===== config.mk =====
export PLATFORM = ihp-sg13g2
export DESIGN_NAME = elevator_scan_controller
export DESIGN_NICKNAME = d
export VERILOG_FILES = /design/src/rtl/elevator_scan_controller.sv
export SDC_FILE = /design/constraint.sdc
export NUM_CORES = 1
export LEC_CHECK = 0
export BUFFER_PORTS_ARGS = -buffer_cell sg13g2_buf_2
export CAP_MARGIN = 20
export CORE_MARGIN = 20
export CORE_UTILIZATION = 30
export CTS_BUF_LIST = sg13g2_buf_16
export CTS_CLUSTER_DIAMETER = 50
export DETAILED_ROUTE_END_ITERATION = 16
export GPL_TIMING_DRIVEN = 0
export SLEW_MARGIN = 20
export SYNTH_ARGS = -nofsm -noshare
export SYNTH_HDL_FRONTEND = slang
export SYNTH_SLANG_ARGS = --single-unit

===== constraint.sdc =====
create_clock -name clk -period 4.1 [get_ports clk]
set_clock_uncertainty 0.05 [all_clocks]
set_input_delay 0.205 -clock clk [delete_from_list [all_inputs] [get_ports clk]]
set_output_delay 0.205 -clock clk [all_outputs]
set_load 0.02 [all_outputs]

===== src/rtl/elevator_scan_controller.sv =====
// SCAN (collective) elevator controller.
// Latches hall/car calls into a pending mask. The car keeps its direction
// while calls remain ahead of it and reverses when none do. Travel time per
// floor and door dwell time are modelled with internal counters. Overweight
// and door-held sensors keep the door open.
//
// state | meaning
// IDLE  | car parked with its door closed, waiting for a pending call
// MOVE  | travelling one floor per TRAVEL_CYCLES in the current direction
// DOOR  | door open at current_floor, dwelling or held by a sensor
module elevator_scan_controller #(
    parameter int N_FLOORS      = 8,
    parameter int FLOOR_W       = $clog2(N_FLOORS),
    parameter int TRAVEL_CYCLES = 4,
    parameter int DOOR_CYCLES   = 6
) (
    input  logic                clk,
    input  logic                rst,
    input  logic [N_FLOORS-1:0] call_req,
    input  logic                over_time,
    input  logic                over_weight,
    output logic [FLOOR_W-1:0]  current_floor,
    output logic [N_FLOORS-1:0] pending,
    output logic                direction,
    output logic                moving,
    output logic                door_open,
    output logic                complete,
    output logic                timer_alert,
    output logic                weight_alert
);

    localparam int TRAV_W = $clog2(TRAVEL_CYCLES + 1);
    localparam int DOOR_W = $clog2(DOOR_CYCLES + 1);
    localparam logic [TRAV_W-1:0] TRAV_LAST = TRAV_W'(TRAVEL_CYCLES - 1);
    localparam logic [DOOR_W-1:0] DOOR_LAST = DOOR_W'(DOOR_CYCLES - 1);

    typedef enum logic [1:0] {
        ST_IDLE = 2'd0,
        ST_MOVE = 2'd1,
        ST_DOOR = 2'd2
    } state_t;

    state_t              state, state_d, dec_state;
    logic [FLOOR_W-1:0]  floor_d, next_floor;
    logic [N_FLOORS-1:0] pending_d, pend_or, clr, cf_onehot, nf_onehot;
    logic [TRAV_W-1:0]   travel_cnt, travel_d;
    logic [DOOR_W-1:0]   door_cnt, door_d;
    logic                dir_d, dec_dir;
    logic                complete_d, timer_d, weight_d;
    logic                above, below, here, door_tc;

    assign moving    = (state == ST_MOVE);
    assign door_open = (state == ST_DOOR);

    assign pend_or    = pending | call_req;
    assign here       = pending[current_floor];
    assign door_tc    = (door_cnt == DOOR_LAST);
    assign next_floor = direction ? current_floor + FLOOR_W'(1)
                                  : current_floor - FLOOR_W'(1);
    assign cf_onehot  = N_FLOORS'(1) << current_floor;
    assign nf_onehot  = N_FLOORS'(1) << next_floor;

    // Summarise the registered calls relative to the car position.
    always_comb begin
        above = 1'b0;
        below = 1'b0;
        for (int i = 0; i < N_FLOORS; i++) begin
            if (pending[i]) begin
                if (i > int'(current_floor)) above = 1'b1;
                if (i < int'(current_floor)) below = 1'b1;
            end
        end
    end

    // SCAN decision: serve here, else keep heading up while calls remain
    // above (or nothing is below), else head down, else park.
    always_comb begin
        dec_state = ST_IDLE;
        dec_dir   = direction;
        if (here) begin
            dec_state = ST_DOOR;
        end else if (above && (direction || !below)) begin
            dec_state = ST_MOVE;
            dec_dir   = 1'b1;
        end else if (below) begin
            dec_state = ST_MOVE;
            dec_dir   = 1'b0;
        end
    end

    // Next-state and next-output logic.
    always_comb begin
        state_d    = state;
        floor_d    = current_floor;
        dir_d      = direction;
        travel_d   = travel_cnt;
        door_d     = door_cnt;
        clr        = '0;
        complete_d = 1'b0;
        timer_d    = 1'b0;
        weight_d   = 1'b0;

        case (state)
            ST_IDLE: begin
                // A call at the parked floor opens the door without a
                // complete pulse: the car did not arrive, it was already here.
                state_d  = dec_state;
                dir_d    = dec_dir;
                travel_d = '0;
                door_d   = '0;
                if (dec_state == ST_DOOR) clr = cf_onehot;
            end
            ST_MOVE: begin
                if (travel_cnt == TRAV_LAST) begin
                    travel_d = '0;
                    floor_d  = next_floor;
                    if (pend_or[next_floor]) begin
                        state_d    = ST_DOOR;
                        clr        = nf_onehot;
                        complete_d = 1'b1;
                        door_d     = '0;
                    end
                end else begin
                    travel_d = travel_cnt + TRAV_W'(1);
                end
            end
            ST_DOOR: begin
                // Alerts are registered together with the state; every case
                // that raises one also keeps the car in DOOR.
                timer_d  = door_tc && over_time;
                weight_d = over_weight;
                if (call_req[current_floor]) begin
                    clr    = cf_onehot;
                    door_d = '0;
                end else if (over_weight) begin
                    door_d = door_cnt;
                end else if (door_tc) begin
                    if (!over_time) begin
                        state_d  = dec_state;
                        dir_d    = dec_dir;
                        travel_d = '0;
                        door_d   = '0;
                        if (dec_state == ST_DOOR) clr = cf_onehot;
                    end
                end else begin
                    door_d = door_cnt + DOOR_W'(1);
                end
            end
            default: begin
                state_d = ST_IDLE;
            end
        endcase

        pending_d = pend_or & ~clr;
    end

    // State, position, call mask, counters and registered pulses.
    always_ff @(posedge clk or negedge rst) begin
        if (!rst) begin
            state         <= ST_IDLE;
            current_floor <= '0;
            pending       <= '0;
            direction     <= 1'b1;
            travel_cnt    <= '0;
            door_cnt      <= '0;
            complete      <= 1'b0;
            timer_alert   <= 1'b0;
            weight_alert  <= 1'b0;
        end else begin
            state         <= state_d;
            current_floor <= floor_d;
            pending       <= pending_d;
            direction     <= dir_d;
            travel_cnt    <= travel_d;
            door_cnt      <= door_d;
            complete      <= complete_d;
            timer_alert   <= timer_d;
            weight_alert  <= weight_d;
        end
    end

endmodule


==> flow_results.org, run 1 <==
** Outcome
- Result of the run :: complete, no violations

** Clocking
- The clock passes through at most 2 buffers.
- Clock latency on the worst-skew pair, taken at its later pin, is about 0.14 ns.
- # hold bufs at CTS :: 0
- Number of clock sinks seen by CTS :: 23
- TritonCTS buffer count :: 5
- CTS tree :: built
- Setup fix buffers added after clock tree synthesis :: 0
- Clock transition time at the flip-flop clock pins of the worst setup and hold paths :: 0.02 ns
- Once the clock tree was built, the resizer swapped 0 gates to a different size.
- The H-tree generated during clock tree synthesis spans 2 levels.
- In this run the clock root is driven by a sg13g2_buf_16.

** Power and ir drop
- Total power divided by cell area :: 296 mW/mm2
- The worst-case IR drop observed on VDD is 0.00181 V.
- Leakage power :: 353 nW

** Global route
- The number of antenna violations at the first check in global routing came to 0.
- Global routing used around 4.8% of the available tracks.
- Pin count of the biggest net entering global routing :: 9
- Vias in the first global route :: 1496
- The first global-routing pass estimated 9580 um of wire.
- Total global routing overflow :: 0

** Critical path
- The setup path with the least slack is of type flip-flop to flip-flop.
- Along the worst path, the maximum fanout reaches 8.
- The signal on the critical path passes through buf_16 -> buf_1 -> and2_2 -> mux2_2 -> xnor2_1 -> mux4_1 -> nor3_2 -> o21ai_1.
- STA classifies the critical path startpoint as a flip-flop.
- The number of buffers and inverters on the critical path is 2.
- Arrival @ worst endpoint :: between 1.5 and 2 ns
- The largest single stage delay on the critical path is ~0.36 ns.
- CP Capture Type :: flip-flop
- At the worst endpoint, the required time is 4.06 ns.
- Among cell families on the critical path, the largest total delay comes from multiplexers.
- Among all stages on the critical path, the largest delay is contributed by sg13g2_mux4_1.

** Final layout
- Of the cells placed in the final design, the portion with a size suffix greater than 1 is 20.9%.
- Post-layout net count :: 228
- The number of antenna diodes in the final layout is 0.
- The finished layout holds 215 standard cells, fillers aside.
- Synthesis-to-finish area growth :: 20.2%

** Timing
- Setup violations remaining at the end of the flow were counted as 0.
- Period utilization :: between 40% and 50%
- Slew at the pin with the worst max-slew slack :: 0.341 ns
- For this run, the top clock speed supported by timing is around 570 MHz.
- The number of max-fanout violations in the final report was 0.
- Setup repair after global routing left no endpoint under its margin.
- Max_slew headroom :: 86.4%
- Sum of negative setup slack :: 0 ns
- Final slew viol count :: 0
- Number of hold-slack violations in the final timing report :: 0
- Period minus WS final :: 1.75 ns

** Routing
- Wire segments on Metal3 add up to ~3000 um in the final route.
- After detailed routing, the number of remaining DRC violations is 0.
- Routed length on Metal2 :: about 3000 um
- Routed wire length per instance :: between 20 and 30 um
- Wire segments on Metal4 add up to 150 um in the final route.
- Detail-routed via count per cell :: 6.82
- The detail route stage leaves a number of antenna-violating nets equal to 0.
- Iteration-0 DRC Markers :: 70
- Overall via count from detail_route :: between 1000 and 1500
- The first detailed-routing pass ran for 4 iterations.
- Wire length reported by the detailed router :: 6140 um

** Placed design
- The HPWL after detailed placement is 4920 um.
- The number of placed instances, taps included, is 209.
- In this run the tool buffered the top-level ports with 28 buffer cells.
- Routability-driven placement finished with a final weighted congestion of 0.508.

** Floorplanning
- Horizontal die dimension :: 136 um
- The initial utilization of the core area, before any placement, comes to 32.0%.
- Core footprint :: 0.00867 mm2
- Number of top-level pins :: 29
- Tap Cells :: 0
- In this run the core area contains 24 standard-cell rows.
- Floorplan die height :: 136 um
- Die ar. :: about 0.019 mm2

** Synth
- The synthesized design spends more area on one cell type than any other, namely sg13g2_dfrbpq_1.
- Counting flops and latches in the post-synthesis netlist gives 23.
- Nets in the synthesized netlist :: 183
- Counting distinct cell types in the post-synthesis netlist gives 34.
- Synth area leaders :: sg13g2_dfrbpq_1 (41%), sg13g2_o21ai_1 (5.9%), sg13g2_mux4_1 (5.5%), sg13g2_nor2_1 (5.0%), sg13g2_mux2_1 (3.9%)
- Mapped Area :: 0.00277 mm2
- Number of instances in the synthesized netlist :: 171
- After synthesis, flip-flops and latches occupy about two fifths of the total area.
- After synthesis, the most frequently instantiated cells are sg13g2_dfrbpq_1 (23), sg13g2_nor2_1 (19), sg13g2_o21ai_1 (18).
- Post-synthesis average cell area :: 16.2 um2
- After synthesis, the largest area contributor takes up 40.6% of total cell area.
- The most common cell in the synthesized netlist is sg13g2_dfrbpq_1.
- Most instantiated flip-flop cell in the synthesis netlist :: sg13g2_dfrbpq_1
- For this run, the number of Yosys warnings is 1.

** Min path
- The path class of the tightest hold or removal check is input pin to flip-flop.

** Run
- # Max-Cap Violations :: 0
==> routing by layer <==
layer   part of all wire, %  track usage, %
Metal5                    0               0
Metal4                  2.4               0
Metal3                   49            8.17
Metal2                   49            11.3
==> path summary, 6_finish.rpt <==
check	startpoint	to	slack, ns	cells after the start
max in group asynchronous	rst	pending[4]$_DFF_PN0_	3.38	3
min in group asynchronous	rst	pending[5]$_DFF_PN0_	0.31	2
worst max-delay path	current_floor[1]$_DFFE_PN0P_	door_cnt[1]$_DFFE_PN0P_	2.35	8
worst min-delay path	over_weight	weight_alert$_DFF_PN0_	0.20	2
worst max register to register	current_floor[1]$_DFFE_PN0P_	door_cnt[1]$_DFFE_PN0P_	2.35	8
worst min register to register	travel_cnt[2]$_DFFE_PN0P_	travel_cnt[2]$_DFFE_PN0P_	0.22	1
==> stage by stage <==
stage	total power (W)	utilization, %	hold slack (ns)	setup WS (ns)	cell area [um2]
detailed placement	0.000736	35.8	0.218	2.37	3100
global route	0.00103	38.4	0.206	2.27	3330
floorplan	0.000634	-	0.206	2.69	2770
CTS	0.000990	38.4	0.193	2.36	3330
finish	0.000985	38.4	0.201	2.35	3330
global placement	0.000723	34.9	0.220	2.57	3030
==> state kept, by name (all words and copies together), names as in the netlist <==
name,flops
door_cnt,3
current_floor,3
complete,1
pending,8
direction,1
travel_cnt,3
state,2
timer_alert,1
weight_alert,1
==> worst register-to-register path, stage by stage, from the launching register on <==
cell	delay, ns
sg13g2_dfrbpq_1	0.23
sg13g2_buf_16	0.10
sg13g2_buf_1	0.20
sg13g2_and2_2	0.18
sg13g2_mux2_2	0.13
sg13g2_xnor2_1	0.19
sg13g2_mux4_1	0.36
sg13g2_nor3_2	0.11
sg13g2_o21ai_1	0.08
==> placed cells by master (no fill, tap or decap), types with 4 or more instances in the layout <==
master           instances
sg13g2_nor2b_1           4
sg13g2_dfrbpq_1         23
sg13g2_nand2_1          13
sg13g2_buf_16            6
sg13g2_a21oi_1           8
sg13g2_mux2_1            6
sg13g2_mux4_1            4
sg13g2_a22oi_1           4
sg13g2_nand2b_1          4
sg13g2_nor2_1           19
sg13g2_a221oi_1          7
sg13g2_buf_2            31
sg13g2_buf_1            13
sg13g2_o21ai_1          18
sg13g2_nor3_1            8
sg13g2_inv_1             8
sg13g2_xnor2_1           7
==> power by group <==
group | switching [W] | total (W) | internal (W)
clock network | 0.0000710 | 0.000249 | 0.000178
logic | 0.000187 | 0.000341 | 0.000154
registers | 0.0000333 | 0.000394 | 0.000361
==> kinds of logic after synthesis <==
| group | synth area share [%] |
|---|---|
| flip-flops | 40.6 |
| XOR/XNOR | 4.19 |
| AND/OR/NAND/NOR | 23.9 |
| AO/OA/AOI/OAI | 15.1 |
| buffers and inverters | 5.30 |
| multiplexers | 10.9 |
==> area by class of cell <==
class                      instances  area [um2]
timing repair buffer              38         327
clock buffer                       5         227
inverter                           7        38.1
multi-input combinational        133        1500
clock inverter                     1        5.44
fill                             553        5330
sequential                        23        1130
buffer                             8         109
No activity file was read; power rests on OpenSTA's default activity.
==> run 2: changes to the inputs <==
==> constraint.sdc (replaced) <==
create_clock -name clk -period 1.81 [get_ports clk]
set_clock_uncertainty 0.05 [all_clocks]
set_input_delay 0.0905 -clock clk [delete_from_list [all_inputs] [get_ports clk]]
set_output_delay 0.0905 -clock clk [all_outputs]
set_load 0.02 [all_outputs]
==> run 2 against run 1 <==
Against the previous run: via count is 2.3% higher; global-route usage stayed put; first-iteration DRC count is 8.6% lower; clock power is 130% higher.
==> flow_results.org, run 2 (synthesis results as in run 1) <==
** Placed design
- Placed wire-length estimate after detailed placement :: 4920 um (unchanged)
- The total placed instance area came to 0.00310 mm2 (unchanged).
- Dpl ws :: 0.0823 ns (was 2.37 ns)
- The number of buffers added on ports came to 28 (unchanged).
- Routability congestion estimate from global placement :: 0.508 (unchanged)

** Timing
- Final setup violating endpoints :: 0 (unchanged)
- The max-slew violation total from the final report is 0 (unchanged).
- The final setup TNS came to 0 ns (unchanged).
- The number of max-fanout violations in the final report is 0 (unchanged).
- The transition time at the pin with the least slew margin was 0.336 ns (was 0.341 ns).
- The period utilization was 92.1% (was 42.8%).
- Worst-case hold slack :: 0.0869 ns (was 0.201 ns)
- RSZ-0062 raised after global routing :: no (unchanged)
- Number of hold-slack violations in the final timing report :: 0 (unchanged)
- The relative slew slack came to 86.6% (was 86.4%).
- The least setup slack across all paths after layout is 0.143 ns (was 2.35 ns).
- Period minus WS final :: 1.67 ns (was 1.75 ns)
- Maximum clock frequency :: 600 MHz (was 570 MHz)

** Global route
- Overall Global Routing Usage :: 4.78% (unchanged)
- The number of antenna violations at the first check in global routing is 0 (unchanged).
- The global-route congestion overflow total was 0 (unchanged).
- Pin count of the biggest net entering global routing :: 9 (unchanged)
- Wire length of the first global-routing pass :: 9580 um (unchanged)
- The via count of the first global-routing pass was 1496 (unchanged).

** Floorplanning
- The starting density of the core came to 32.0% (unchanged).
- Horizontal die dimension :: 136 um (unchanged)
- The well-tap cell count came to 0 (unchanged).
- The height of the die came to 136 um (unchanged).
- The total I/O pin count is 29 (unchanged).
- The floorplan core area is 0.00867 mm2 (unchanged).
- The area of the die was 0.0185 mm2 (unchanged).
- The number of placement rows came to 24 (unchanged).

** Routing
- Routed wire length per instance :: 28.3 um (was 28.5 um)
- Wire length reported by the detailed router :: 6150 um (was 6140 um)
- Drc violations :: 0 (unchanged)
- Antenna Nets Post-Route :: 0 (unchanged)
- Length of the first detailed-routing pass in iterations :: 4 (unchanged)
- Detail-routed via count per cell :: 6.91 (was 6.82)
- The via count was 1500 (was 1466).
- The number of DRC markers in iteration 0 is 64 (was 70).

** Clocking
- Clock transition time at the flip-flop clock pins of the worst setup and hold paths :: 0.02 ns (about the same)
- The number of CTS-inserted buffers was 5 (unchanged).
- CTS tree :: built (unchanged)
- The sink count of the clock tree is 23 (unchanged).
- The maximum level of the CTS H-tree is 2 (unchanged).
- The maximum count of clock buffers along a single path came to 2 (unchanged).
- Clock root buffer :: sg13g2_buf_16 (unchanged)
- # hold bufs at CTS :: 0 (unchanged)
- Worst skew pair latency :: 0.14 ns (about the same)

** Critical path
- The kind of capture point of the worst setup path was a flip-flop (unchanged).
- WP buf/inv :: 2 (unchanged)
- Crit Path Max Fanout :: 8 (unchanged)
- The kind of cell adding the most delay to the critical path was multiplexers (unchanged).
- Slowest CP cell :: sg13g2_dfrbpq_1 (was sg13g2_mux4_1)
- The slack of the worst reg-to-reg path is 0.14 ns (was 2.35 ns).
- CP cell instances :: buf_2 -> buf_1 -> mux4_1 -> mux2_2 -> a21o_1 -> and3_2 -> a221oi_1 (was buf_16 -> buf_1 -> and2_2 -> mux2_2 -> xnor2_1 -> mux4_1 -> nor3_2 -> o21ai_1)
- Arrival @ worst endpoint :: 1.61 ns (was 1.72 ns)
- The launching element type of the critical path is a flip-flop (unchanged).
- The largest stage delay on the critical path was 0.28 ns (was 0.36 ns).
- Worst EP required :: 1.75 ns (was 4.06 ns)
- The kind of critical path is flip-flop to flip-flop (unchanged).

** Final layout
- Leading cell type in the layout, fill and taps excluded :: sg13g2_buf_2 (unchanged)
- Register with the most flip-flops :: pending (unchanged)
- The final net count is 230 (was 228).
- The share of post-route cells with drive strength above 1 came to 21.2% (was 20.9%).
- The post-route standard cell area excluding fillers came to 0.00335 mm2 (was 0.00333 mm2).
- The post-synthesis to final-layout area growth was 20.7% (was 20.2%).
- The number of flip-flops under the largest register name is 8 (unchanged).
- Ant. Diodes :: 0 (unchanged)
- Most frequent cells in the layout :: sg13g2_buf_2 (32), sg13g2_dfrbpq_1 (23), sg13g2_nor2_1 (19), sg13g2_o21ai_1 (18), sg13g2_buf_1 (14) (was sg13g2_buf_2 (31), sg13g2_dfrbpq_1 (23), sg13g2_nor2_1 (19), sg13g2_o21ai_1 (18))

** Power and ir drop
- Total power divided by cell area :: 671 mW/mm2 (was 296 mW/mm2)
- Max rail drop VDD :: 0.00417 V (was 0.00181 V)
- Overall Power :: 0.00224 W (was 0.000985 W)
- Leakage power :: 352 nW (was 353 nW)

** Min path
- Worst hold-check path type :: input pin to flip-flop (unchanged)

** Run
- The reported max-cap violation count is 0 (unchanged).

** Outcome
- Result of the run: complete, no violations (unchanged).
==> run 2: cell types whose count changed in the layout (fill, tap and decap cells not counted), sizes merged <==
cell and change:
buf +2
==> run 2: worst paths after layout <==
kind,start,endpoint,depth (start not counted)
max in group asynchronous,rst,current_floor[2]$_DFFE_PN0P_,3
setup / recovery,current_floor[0]$_DFFE_PN0P_,pending[3]$_DFF_PN0_,7
hold / removal,over_weight,weight_alert$_DFF_PN0_,2
setup reg to reg,current_floor[0]$_DFFE_PN0P_,pending[3]$_DFF_PN0_,7
hold reg to reg,travel_cnt[2]$_DFFE_PN0P_,travel_cnt[2]$_DFFE_PN0P_,1
min in group asynchronous,rst,pending[5]$_DFF_PN0_,2
==> run 2: timing repair <==
| action | CTS | global route |
|---|---|---|
| gates resized for setup | 0 | 1 |
| setup buffers | 0 | 2 |
| setup endpoints to repair | 0 | 2 |
==> run 2: power by group <==
part / switching, W / internal (W)
Combinational: 0.000430 / 0.000358
Clock: 0.000161 / 0.000404
Sequential: 0.0000746 / 0.000817
Total: 0.000666 / 0.00158
==> run 2: routing by layer <==
layer	up-vias	wire length, um	global-route usage [%]
Metal1	736	-	-
Metal2	720	2930	11.3
Metal3	44	3000	8.17
Metal4	0	224	0
Metal5	-	0	0
==> run 2: worst register-to-register path: stages (launching register included) <==
cell and delay [ns]:
sg13g2_dfrbpq_1 0.28, sg13g2_buf_2 0.14, sg13g2_buf_1 0.17, sg13g2_mux4_1 0.17, sg13g2_mux2_2 0.19, sg13g2_a21o_1 0.20, sg13g2_and3_2 0.15, sg13g2_a221oi_1 0.16
==> run 2: final cells by class <==
type,count,area (um2)
plain buffers,8,109
flip-flops and latches,23,1130
clock buffers,5,227
inverters,7,38.1
fillers,552,5320
repair buffers,40,343
multi-input cells,133,1500
clock inverters,1,5.44
==> run 2: metrics by stage <==
step / std cells / util (%)
final: 217 / 38.6
after global routing: 217 / 38.6
after CTS: 215 / 38.4
after detailed placement: 209 / 35.8
after global placement: 199 / 34.9
after floorplan: 171 / -
